File: src/rtl/frame_window_reader.sv
// frame_window_reader: raster-scans a frame in BRAM and presents each pixel's 3x3 neighbourhood
// (zero-padded at the frame edges) over a valid/ready handshake.
module frame_window_reader #(
    parameter int WIDTH       = 320,
    parameter int HEIGHT      = 240,
    parameter int PIXEL_WIDTH = 24,
    parameter int ADDR_WIDTH  = $clog2(WIDTH*HEIGHT)
) (
    input  logic                       clk_r,
    input  logic                       rst_n,
    input  logic                       start,
    output logic [ADDR_WIDTH-1:0]      bram_addr,
    input  logic [PIXEL_WIDTH-1:0]     bram_dout,
    output logic                       win_valid,
    input  logic                       win_ready,
    output logic [9*PIXEL_WIDTH-1:0]   win_data,
    output logic [$clog2(WIDTH)-1:0]   win_x,
    output logic [$clog2(HEIGHT)-1:0]  win_y,
    output logic                       busy,
    output logic                       frame_done
);
    localparam int XW = $clog2(WIDTH);
    localparam int YW = $clog2(HEIGHT);

    typedef enum logic [2:0] {IDLE, FETCH, DRAIN, PRESENT, DONE} state_t;

    // Returns {out_of_bounds, address}; out-of-bounds taps read the centre so the address never wraps.
    function automatic logic [ADDR_WIDTH:0] tap_addr(input logic [XW-1:0] cx, input logic [YW-1:0] cy,
                                                      input logic [ADDR_WIDTH-1:0] cc, input logic [3:0] t);
        logic up, dn, lf, rt, oob;
        logic [ADDR_WIDTH-1:0] a;
        up  = t < 4'd3;
        dn  = t > 4'd5;
        lf  = t == 4'd0 || t == 4'd3 || t == 4'd6;
        rt  = t == 4'd2 || t == 4'd5 || t == 4'd8;
        oob = (up && cy == '0) || (dn && cy == YW'(HEIGHT-1)) || (lf && cx == '0) || (rt && cx == XW'(WIDTH-1));
        a   = cc + (dn ? ADDR_WIDTH'(WIDTH) : '0) - (up ? ADDR_WIDTH'(WIDTH) : '0) + ADDR_WIDTH'(rt) - ADDR_WIDTH'(lf);
        return {oob, oob ? cc : a};
    endfunction

    state_t                  state;
    logic [XW-1:0]           x, nx;
    logic [YW-1:0]           y, ny;
    logic [ADDR_WIDTH-1:0]   ctr;
    logic [3:0]              cnt;
    logic                    oob1, oob2;
    logic [PIXEL_WIDTH-1:0]  taps [9];
    logic                    last_col, last_px;
    logic [ADDR_WIDTH:0]     cur_tap, next_tap;

    assign last_col = x == XW'(WIDTH-1);
    assign last_px  = last_col && y == YW'(HEIGHT-1);
    assign nx       = last_col ? '0 : x + 1'b1;
    assign ny       = last_col ? y + 1'b1 : y;
    assign cur_tap  = tap_addr(x, y, ctr, cnt);
    assign next_tap = tap_addr(nx, ny, ctr + 1'b1, 4'd0);

    for (genvar k = 0; k < 9; k++) begin : g_win
        assign win_data[k*PIXEL_WIDTH +: PIXEL_WIDTH] = taps[k];
    end

    always_ff @(posedge clk_r or negedge rst_n) begin
        if (!rst_n) begin
            state      <= IDLE;
            x          <= '0;
            y          <= '0;
            ctr        <= '0;
            cnt        <= '0;
            oob1       <= 1'b0;
            oob2       <= 1'b0;
            bram_addr  <= '0;
            win_valid  <= 1'b0;
            win_x      <= '0;
            win_y      <= '0;
            busy       <= 1'b0;
            frame_done <= 1'b0;
            for (int i = 0; i < 9; i++) taps[i] <= '0;
        end else begin
            case (state)
                IDLE: if (start) begin
                    state     <= FETCH;
                    busy      <= 1'b1;
                    x         <= '0;
                    y         <= '0;
                    ctr       <= '0;
                    bram_addr <= '0;
                    oob1      <= 1'b1;
                    cnt       <= 4'd1;
                end
                FETCH, DRAIN: begin
                    // cnt counts edges since tap 0 was driven; data for tap k lands two edges later
                    cnt  <= cnt + 1'b1;
                    oob2 <= oob1;
                    if (cnt >= 4'd2) taps[cnt - 4'd2] <= oob2 ? '0 : bram_dout;
                    if (state == FETCH) begin
                        {oob1, bram_addr} <= cur_tap;
                        if (cnt == 4'd8) state <= DRAIN;
                    end else if (cnt == 4'd10) begin
                        win_valid <= 1'b1;
                        win_x     <= x;
                        win_y     <= y;
                        state     <= PRESENT;
                    end
                end
                PRESENT: if (win_ready) begin
                    win_valid <= 1'b0;
                    if (last_px) begin
                        state      <= DONE;
                        frame_done <= 1'b1;
                    end else begin
                        x                 <= nx;
                        y                 <= ny;
                        ctr               <= ctr + 1'b1;
                        {oob1, bram_addr} <= next_tap;
                        cnt               <= 4'd1;
                        state             <= FETCH;
                    end
                end
                DONE: begin
                    frame_done <= 1'b0;
                    busy       <= 1'b0;
                    state      <= IDLE;
                end
                default: state <= IDLE;
            endcase
        end
    end
endmodule
File: config.mk
export PLATFORM = asap7
export DESIGN_NAME = frame_window_reader
export DESIGN_NICKNAME = d
export VERILOG_FILES = /design/src/rtl/frame_window_reader.sv
export SDC_FILE = /design/constraint.sdc
export NUM_CORES = 1
export LEC_CHECK = 0
export BUFFER_PORTS_ARGS = -buffer_cell BUFx4_ASAP7_75t_R
export CORE_ASPECT_RATIO = 1.2
export CORE_MARGIN = 2
export CORE_UTILIZATION = 49
export CORNER = BC
export CTS_CLUSTER_SIZE = 30
export DETAILED_ROUTE_END_ITERATION = 7
export PLACE_DENSITY_LB_ADDON = 0.05
export RECOVER_POWER = 50
export SYNTH_ARGS = -nofsm -noshare
export SYNTH_HDL_FRONTEND = slang
export SYNTH_SLANG_ARGS = --single-unit
File: constraint.sdc
# times in ps, capacitances in fF
create_clock -name clk_r -period 430 [get_ports clk_r]
set_clock_uncertainty 15 [all_clocks]
set_input_delay 43 -clock clk_r [delete_from_list [all_inputs] [get_ports clk_r]]
set_output_delay 43 -clock clk_r [all_outputs]
set_load 5 [all_outputs]
==> run_results.csv, run 1 <==
group,metric,value,unit
outcome,outcome,"completed",
routing,ant_nets,0,
yosys,synth-seq-cells,296,
timing,relSlewSlack,0.3155,
yosys,yosysSeqAreaShare,0.4907,
cts,clk_path_buf_depth,3,
timing,fmax,2415,MHz
cts,ctsResizeCount,0,
worst_setup_path,setup.worst_path.start_class,"register",
timing,finalCritPeriodShare,0.9630,
cts,clockRootBuffer,"BUFx8",
grt,grt_max_degree,61,
routing,vias,16630,
floorplan,ioPinCount,281,
timing,holdWs,2.302,ps
final_layout,final_cells,2399,
grt,grt_pass1_vias,14730,
pwr,leakagePower,145.6,nW
timing,maxSlewViolCount,0,
pwr,p_clk_frac,0.133,
routing,post_drt_wl_per_cell,2.459,µm
placed_design,numPortBuffers,280,
grt,overflow,0,
pwr,p_sw,2.563,mW
final_layout,drive_gt1_frac,0.2494,
cts,cts.htree.levels,1,
pwr,p_comb_frac,0.605,
cts,cts_tree,"done",
placed_design,hpwl,4426,µm
yosys,synth_most_common_cell,"DFFASRHQNx1",
pwr,power.density,21340,nW/µm²
routing,viasPerCell,6.932,
final_layout,syn2layout_area_growth,21.99,%
yosys,netlist_instances,1675,
cts,postCtsHoldBufs,10,
grt,grtUsageTotal,0.1045,
worst_setup_path,crit_type,"reg2reg",
yosys,syn_area,228.7,µm²
routing,routed_wl,5898,µm
routing,drtPass1Iterations,4,
pwr,ir_drop,5.886,mV
pwr,p_int,3.390,mW
floorplan,core,461.7,µm²
yosys,ys.flop_type,"DFFASRHQNx1",
hold_path,min_path_type,"in2reg",
floorplan,start_util,0.4952,
placed_design,gp_congestion,0.5935,
yosys,synth_top_area_cell,"DFFASRHQNx1",
worst_setup_path,reg2regPathDepth,16,
yosys,async_reset_ff_frac,1.000,
final_layout,antenna_cells,0,
cts,insertion_delay,66,ps
timing,fin_setup_tns,0,ps
timing,rsz0062_at_grt,"no",
routing,drc,0,
final_layout,fill_cells,2601,
yosys,netlist.area_leader.share,0.4907,
cts,clkSinkCount,296,
floorplan,die_area,656.1,µm²
pwr,swShare,0.4305,
yosys,synth.distinct_cells,45,
yosys,synthTopCellsByCount,"DFFASRHQNx1 (296), INVx1 (291), AO21x1 (283), NOR2x1 (242), BUFx2 (99)",
worst_setup_path,critPathCaptureType,"register",
yosys,synth-warning-count,1,
pwr,fin_total_pwr,5.953,mW
pwr,p_seq_frac,0.263,
grt,grt_first_pass_wirelength,8793,µm
worst_setup_path,arrival,451,ps
floorplan,die_height,27.66,µm
timing,setup_viol,0,
floorplan,die_w,23.72,µm
cts,path_clk_slew,16,ps
routing,drt_iter0_drc,436,
cts,cts_buffers,17,
yosys,syn_area_per_cell,0.1365,µm²
cts,cts_setup_buffers,0,
timing,layout_min_cycle_time,414.1,ps
placed_design,place_inst,2360,
timing,tightest_slew,219.0,ps
flow_run,maxCapViolCount,0,
floorplan,core.rowCount,87,
timing,hold_viol_final,0,
hold_path,min_path_cells,3,
worst_setup_path,critPathMaxFanout,11,
worst_setup_path,crit_required,467,ps
final_layout,nNetsFinal,2246,
yosys,synth_area_leaders,"DFFASRHQNx1 (49%), AO21x1 (11%), NOR2x1 (9.3%), INVx1 (5.6%), BUFx2 (3.2%)",
==> routing by layer <==
layer,wire [µm],vias up,global-route usage
M7,0,-,0
M2,2129,9303,0.2343
M5,281,0,0.02833
M1,-,6098,-
M3,2983,998,0.2216
M4,504,230,0.02453
M6,0,0,0
==> cells in the final DEF (no fill, tap or decap), drive strengths merged, types with 4 or more instances in the layout <==
cell type	instances
AND2	51
TIEHI	296
OR3	39
OA211	9
AO21	284
OR5	5
AND3	34
OR4	13
AOI21	11
AND4	18
OA22	7
INV	294
NAND2	61
NOR3	4
OA31	4
BUF	361
OA21	63
DFFASRHQN	296
AO22	7
AO221	10
NOR2	242
AND5	7
NAND3	6
XOR2	4
AO32	7
OAI21	28
XNOR2	32
OR2	19
==> sequential cells by signal (all words and copies together) (netlist names) <==
name	flops
win_data	216
bram_addr	17
ctr	17
win_x	9
x	9
win_y	8
y	8
cnt	4
state	3
busy	1
frame_done	1
oob1	1
oob2	1
win_valid	1
==> critical path, stage by stage (launching register included) <==
cell and delay (ps):
DFFASRHQNx1 67, INVx2 22, AND4x1 27, NOR3x1 14
OR3x1 23, INVx1 9, FAx1 27, NOR2x1 17
OA21x2 20, AO22x1 20, NAND3x1 8, OA21x2 23
OR4x1 27, AO221x1 22, XNOR2x2 21, AO221x1 20
OA21x2 16
==> area by class of cell <==
class | instances | area [µm²] | area share
Clock inverter | 4 | 0.9185 | 0.003293
Multi-Input combinational cell | 976 | 95.03 | 0.3407
Tap cell | 174 | 5.074 | 0.01819
Tie cell | 296 | 12.95 | 0.04642
Inverter | 292 | 12.79 | 0.04584
Clock buffer | 24 | 6.153 | 0.02206
Sequential cell | 296 | 112.2 | 0.4023
Timing Repair Buffer | 337 | 33.81 | 0.1212
==> metrics by stage <==
stage	cell area (µm²)	util	setup WS, ps
after global routing	278.9	0.6041	4.390
after detailed placement	271.3	0.5875	20.91
final	278.9	0.6041	15.89
after floorplan	241.6	-	35.43
after global placement	271.3	0.5875	24.85
after CTS	279.1	0.6044	17.51
==> power by group through the flow <==
stage	registers (mW)	logic [mW]	clock network, mW
final	1.56	3.60	0.789
after detailed placement	1.58	3.60	0
after floorplan	1.51	2.82	0
after CTS	1.57	3.61	0.798
after global placement	1.58	3.58	0
after global routing	1.58	3.73	0.827
==> path summary, 6_finish.rpt <==
check                        startpoint            end  slack [ps]
max in group asynchronous         rst_n  win_data[141]         295
setup / recovery                 cnt[1]  bram_addr[11]          16
setup reg to reg                 cnt[1]  bram_addr[11]          16
min in group asynchronous         rst_n  win_data[133]          19
hold reg to reg                    oob1           oob1          24
hold / removal             bram_dout[6]   win_data[78]           2
==> cells by family after synthesis <==
kind of cell | after synthesis | synth area share
AOI/OAI and AO/OA | 439 | 0.1900
xor gates and xnor gates | 36 | 0.02563
adders and majority gates | 2 | 0.001785
buffers and inverters | 402 | 0.09348
DFF | 296 | 0.4907
other | 1 | 0.0001913
and+or+nand+nor | 499 | 0.1982
(Power assumes the default switching activity.)
==> run 2: changes to the inputs <==
--- a/config.mk
+++ b/config.mk
@@ -8,7 +8,7 @@
 export BUFFER_PORTS_ARGS = -buffer_cell BUFx4_ASAP7_75t_R
 export CORE_ASPECT_RATIO = 1.2
 export CORE_MARGIN = 2
-export CORE_UTILIZATION = 49
+export CORE_UTILIZATION = 58
 export CORNER = BC
 export CTS_CLUSTER_SIZE = 30
 export DETAILED_ROUTE_END_ITERATION = 7
==> run 2 against run 1 <==
Against the previous run:
- total power fell by 0.55%
- clock power fell by 2.7%
- first-iteration DRC count grew 11%
- die area shrank 13%
- register-to-register slack improved by 16 ps
- routed wire length down 3.5%
- cell count is 1.0% lower
- largest cell class unchanged
- utilization rose by 12 points
- global-route usage grew 1.1 points
- flip-flop and latch count stayed put
- non-clock buffer count shrank 7
==> run_results.csv, run 2 (same netlist as run 1, synthesis figures left out) <==
group,metric,value,unit
worst_setup_path,r2r-start,"cnt[0]",
final_layout,drive_gt1_frac,0.2464,
cts,ctsResizeCount,0,
timing,tightest_slew,240.1,ps
final_layout,antenna_cells,0,
floorplan,core,384.7,µm²
cts,cts_buffers,16,
worst_setup_path,arrival,435,ps
worst_setup_path,crit_type,"reg2reg",
floorplan,die_area,569.7,µm²
outcome,outcome,"completed",
placed_design,gp_congestion,0.6050,
cts,cts_setup_buffers,0,
pwr,p_int,3.369,mW
final_layout,largest_reg_flops,216,
final_layout,final_util,0.7219,
floorplan,start_util,0.5944,
routing,vias,16860,
pwr,p_seq_frac,0.265,
timing,relSlewSlack,0.2496,
cts,clk_path_buf_depth,3,
cts,postCtsHoldBufs,7,
timing,holdWs,3.350,ps
worst_setup_path,rrSetupSlack,31,ps
worst_setup_path,setup.worst_path.start_class,"register",
timing,fmax,2509,MHz
final_layout,finalInstanceArea,277.7,µm²
routing,drc,0,
cts,cts_tree,"done",
grt,overflow,0,
worst_setup_path,crit_required,467,ps
hold_path,hp-start,"bram_dout[21]",
pwr,swShare,0.4309,
grt,grt_pass1_vias,14760,
cts,clockRootBuffer,"BUFx8",
routing,routed_wl,5691,µm
placed_design,place_inst,2338,
placed_design,placed_area,270.5,µm²
grt,grt_max_degree,65,
timing,hold_viol_final,0,
pwr,ir_drop,7.615,mV
timing,rsz0062_at_grt,"no",
routing,ant_nets,0,
routing,viasPerCell,7.102,
timing,maxSlewViolCount,0,
pwr,leakagePower,144.9,nW
worst_setup_path,critPathCaptureType,"register",
floorplan,die_height,25.75,µm
pwr,power.density,21320,nW/µm²
timing,layout_min_cycle_time,398.6,ps
floorplan,die_w,22.13,µm
cts,clkSinkCount,296,
pwr,p_sw,2.551,mW
worst_setup_path,crit_chain,"INVx1 -> AND4x1 -> NOR3x1 -> OR3x1 -> INVx1 -> FAx1 -> NAND2x1 -> AO21x1 -> AO22x1 -> NAND3x1 -> OA21x2 -> OR4x1 -> AO221x1 -> XNOR2x2 -> AO221x1 -> OA21x2",
routing,drtPass1Iterations,4,
timing,fin_setup_tns,0,ps
pwr,p_comb_frac,0.605,
worst_setup_path,startpoint,"cnt[0]",
worst_setup_path,critPathMaxFanout,5,
flow_run,maxCapViolCount,0,
routing,drt_iter0_drc,485,
timing,finalWorstSetupSlack,31.45,ps
pwr,p_clk_frac,0.130,
routing,post_drt_wl_per_cell,2.397,µm
final_layout,nNetsFinal,2238,
grt,grt_first_pass_wirelength,8544,µm
cts,cts.htree.levels,1,
placed_design,hpwl,4259,µm
timing,finalCritPeriodShare,0.9269,
placed_design,numPortBuffers,280,
floorplan,core.rowCount,79,
cts,path_clk_slew,16,ps
worst_setup_path,critPathTopFamily,"compound AO/OA/AOI/OAI gates",
cts,insertion_delay,67,ps
timing,setup_viol,0,
final_layout,syn2layout_area_growth,21.45,%
worst_setup_path,max_stage_delay,53,ps
worst_setup_path,cp_slowest_cell,"DFFASRHQNx1",
worst_setup_path,critPathBufInv,2,
pwr,fin_total_pwr,5.920,mW
grt,grtUsageTotal,0.1159,
final_layout,final_cells,2374,
final_layout,layout_common_cells,"DFFASRHQNx1 (296), TIEHIx1 (296), INVx1 (291)",
floorplan,ioPinCount,281,
hold_path,min_path_type,"in2reg",
placed_design,post-place-ws,37.27,ps
run 2: changes by cell type in the layout (fill, tap and decap cells not counted), sizes merged:
| cell | delta |
|---|---|
| BUF | -8 |
| INV | -1 |
run 2: power by group through the flow:
stage               sequential, mW  combinational (mW)  clock (mW)
finish                        1.57                3.58       0.768
global route                  1.59                3.71       0.799
CTS                           1.57                3.58       0.771
detailed placement            1.59                3.57           0
global placement              1.58                3.55           0
floorplan                     1.51                2.82           0
run 2: layout make-up:
| type | count | area, µm² |
|---|---|---|
| Clock buffer | 23 | 6.036 |
| Clock inverter | 3 | 0.8019 |
| Fill cell | 2044 | 107.0 |
| Inverter | 292 | 12.79 |
| Multi-Input combinational cell | 976 | 95.03 |
| Sequential cell | 296 | 112.2 |
| Tap cell | 158 | 4.607 |
| Tie cell | 296 | 12.95 |
| Timing Repair Buffer | 330 | 33.29 |
run 2: final timing paths:
path / endpoint / depth (start not counted)
max in group asynchronous: win_data[32] / 5
setup reg to reg: bram_addr[11] / 16
min in group asynchronous: win_data[96] / 4
setup / recovery: bram_addr[11] / 16
hold reg to reg: oob1 / 1
hold / removal: win_data[117] / 3
run 2: tightest hold or removal path: stages:
cell and delay, ps:
BUFx4 15, AND2x2 20, AO21x1 17
run 2: per-layer routing:
layer  routed length, µm  global-route usage  share of wire  vias up
M3                  2927              0.2522           0.51     1316
M1                     -                   -              -     6081
M6                     0                   0              0        0
M2                  1857              0.2539           0.33     9237
M7                     0                   0              0        -
M5                   223             0.02714          0.039        0
M4                   683             0.03031           0.12      226
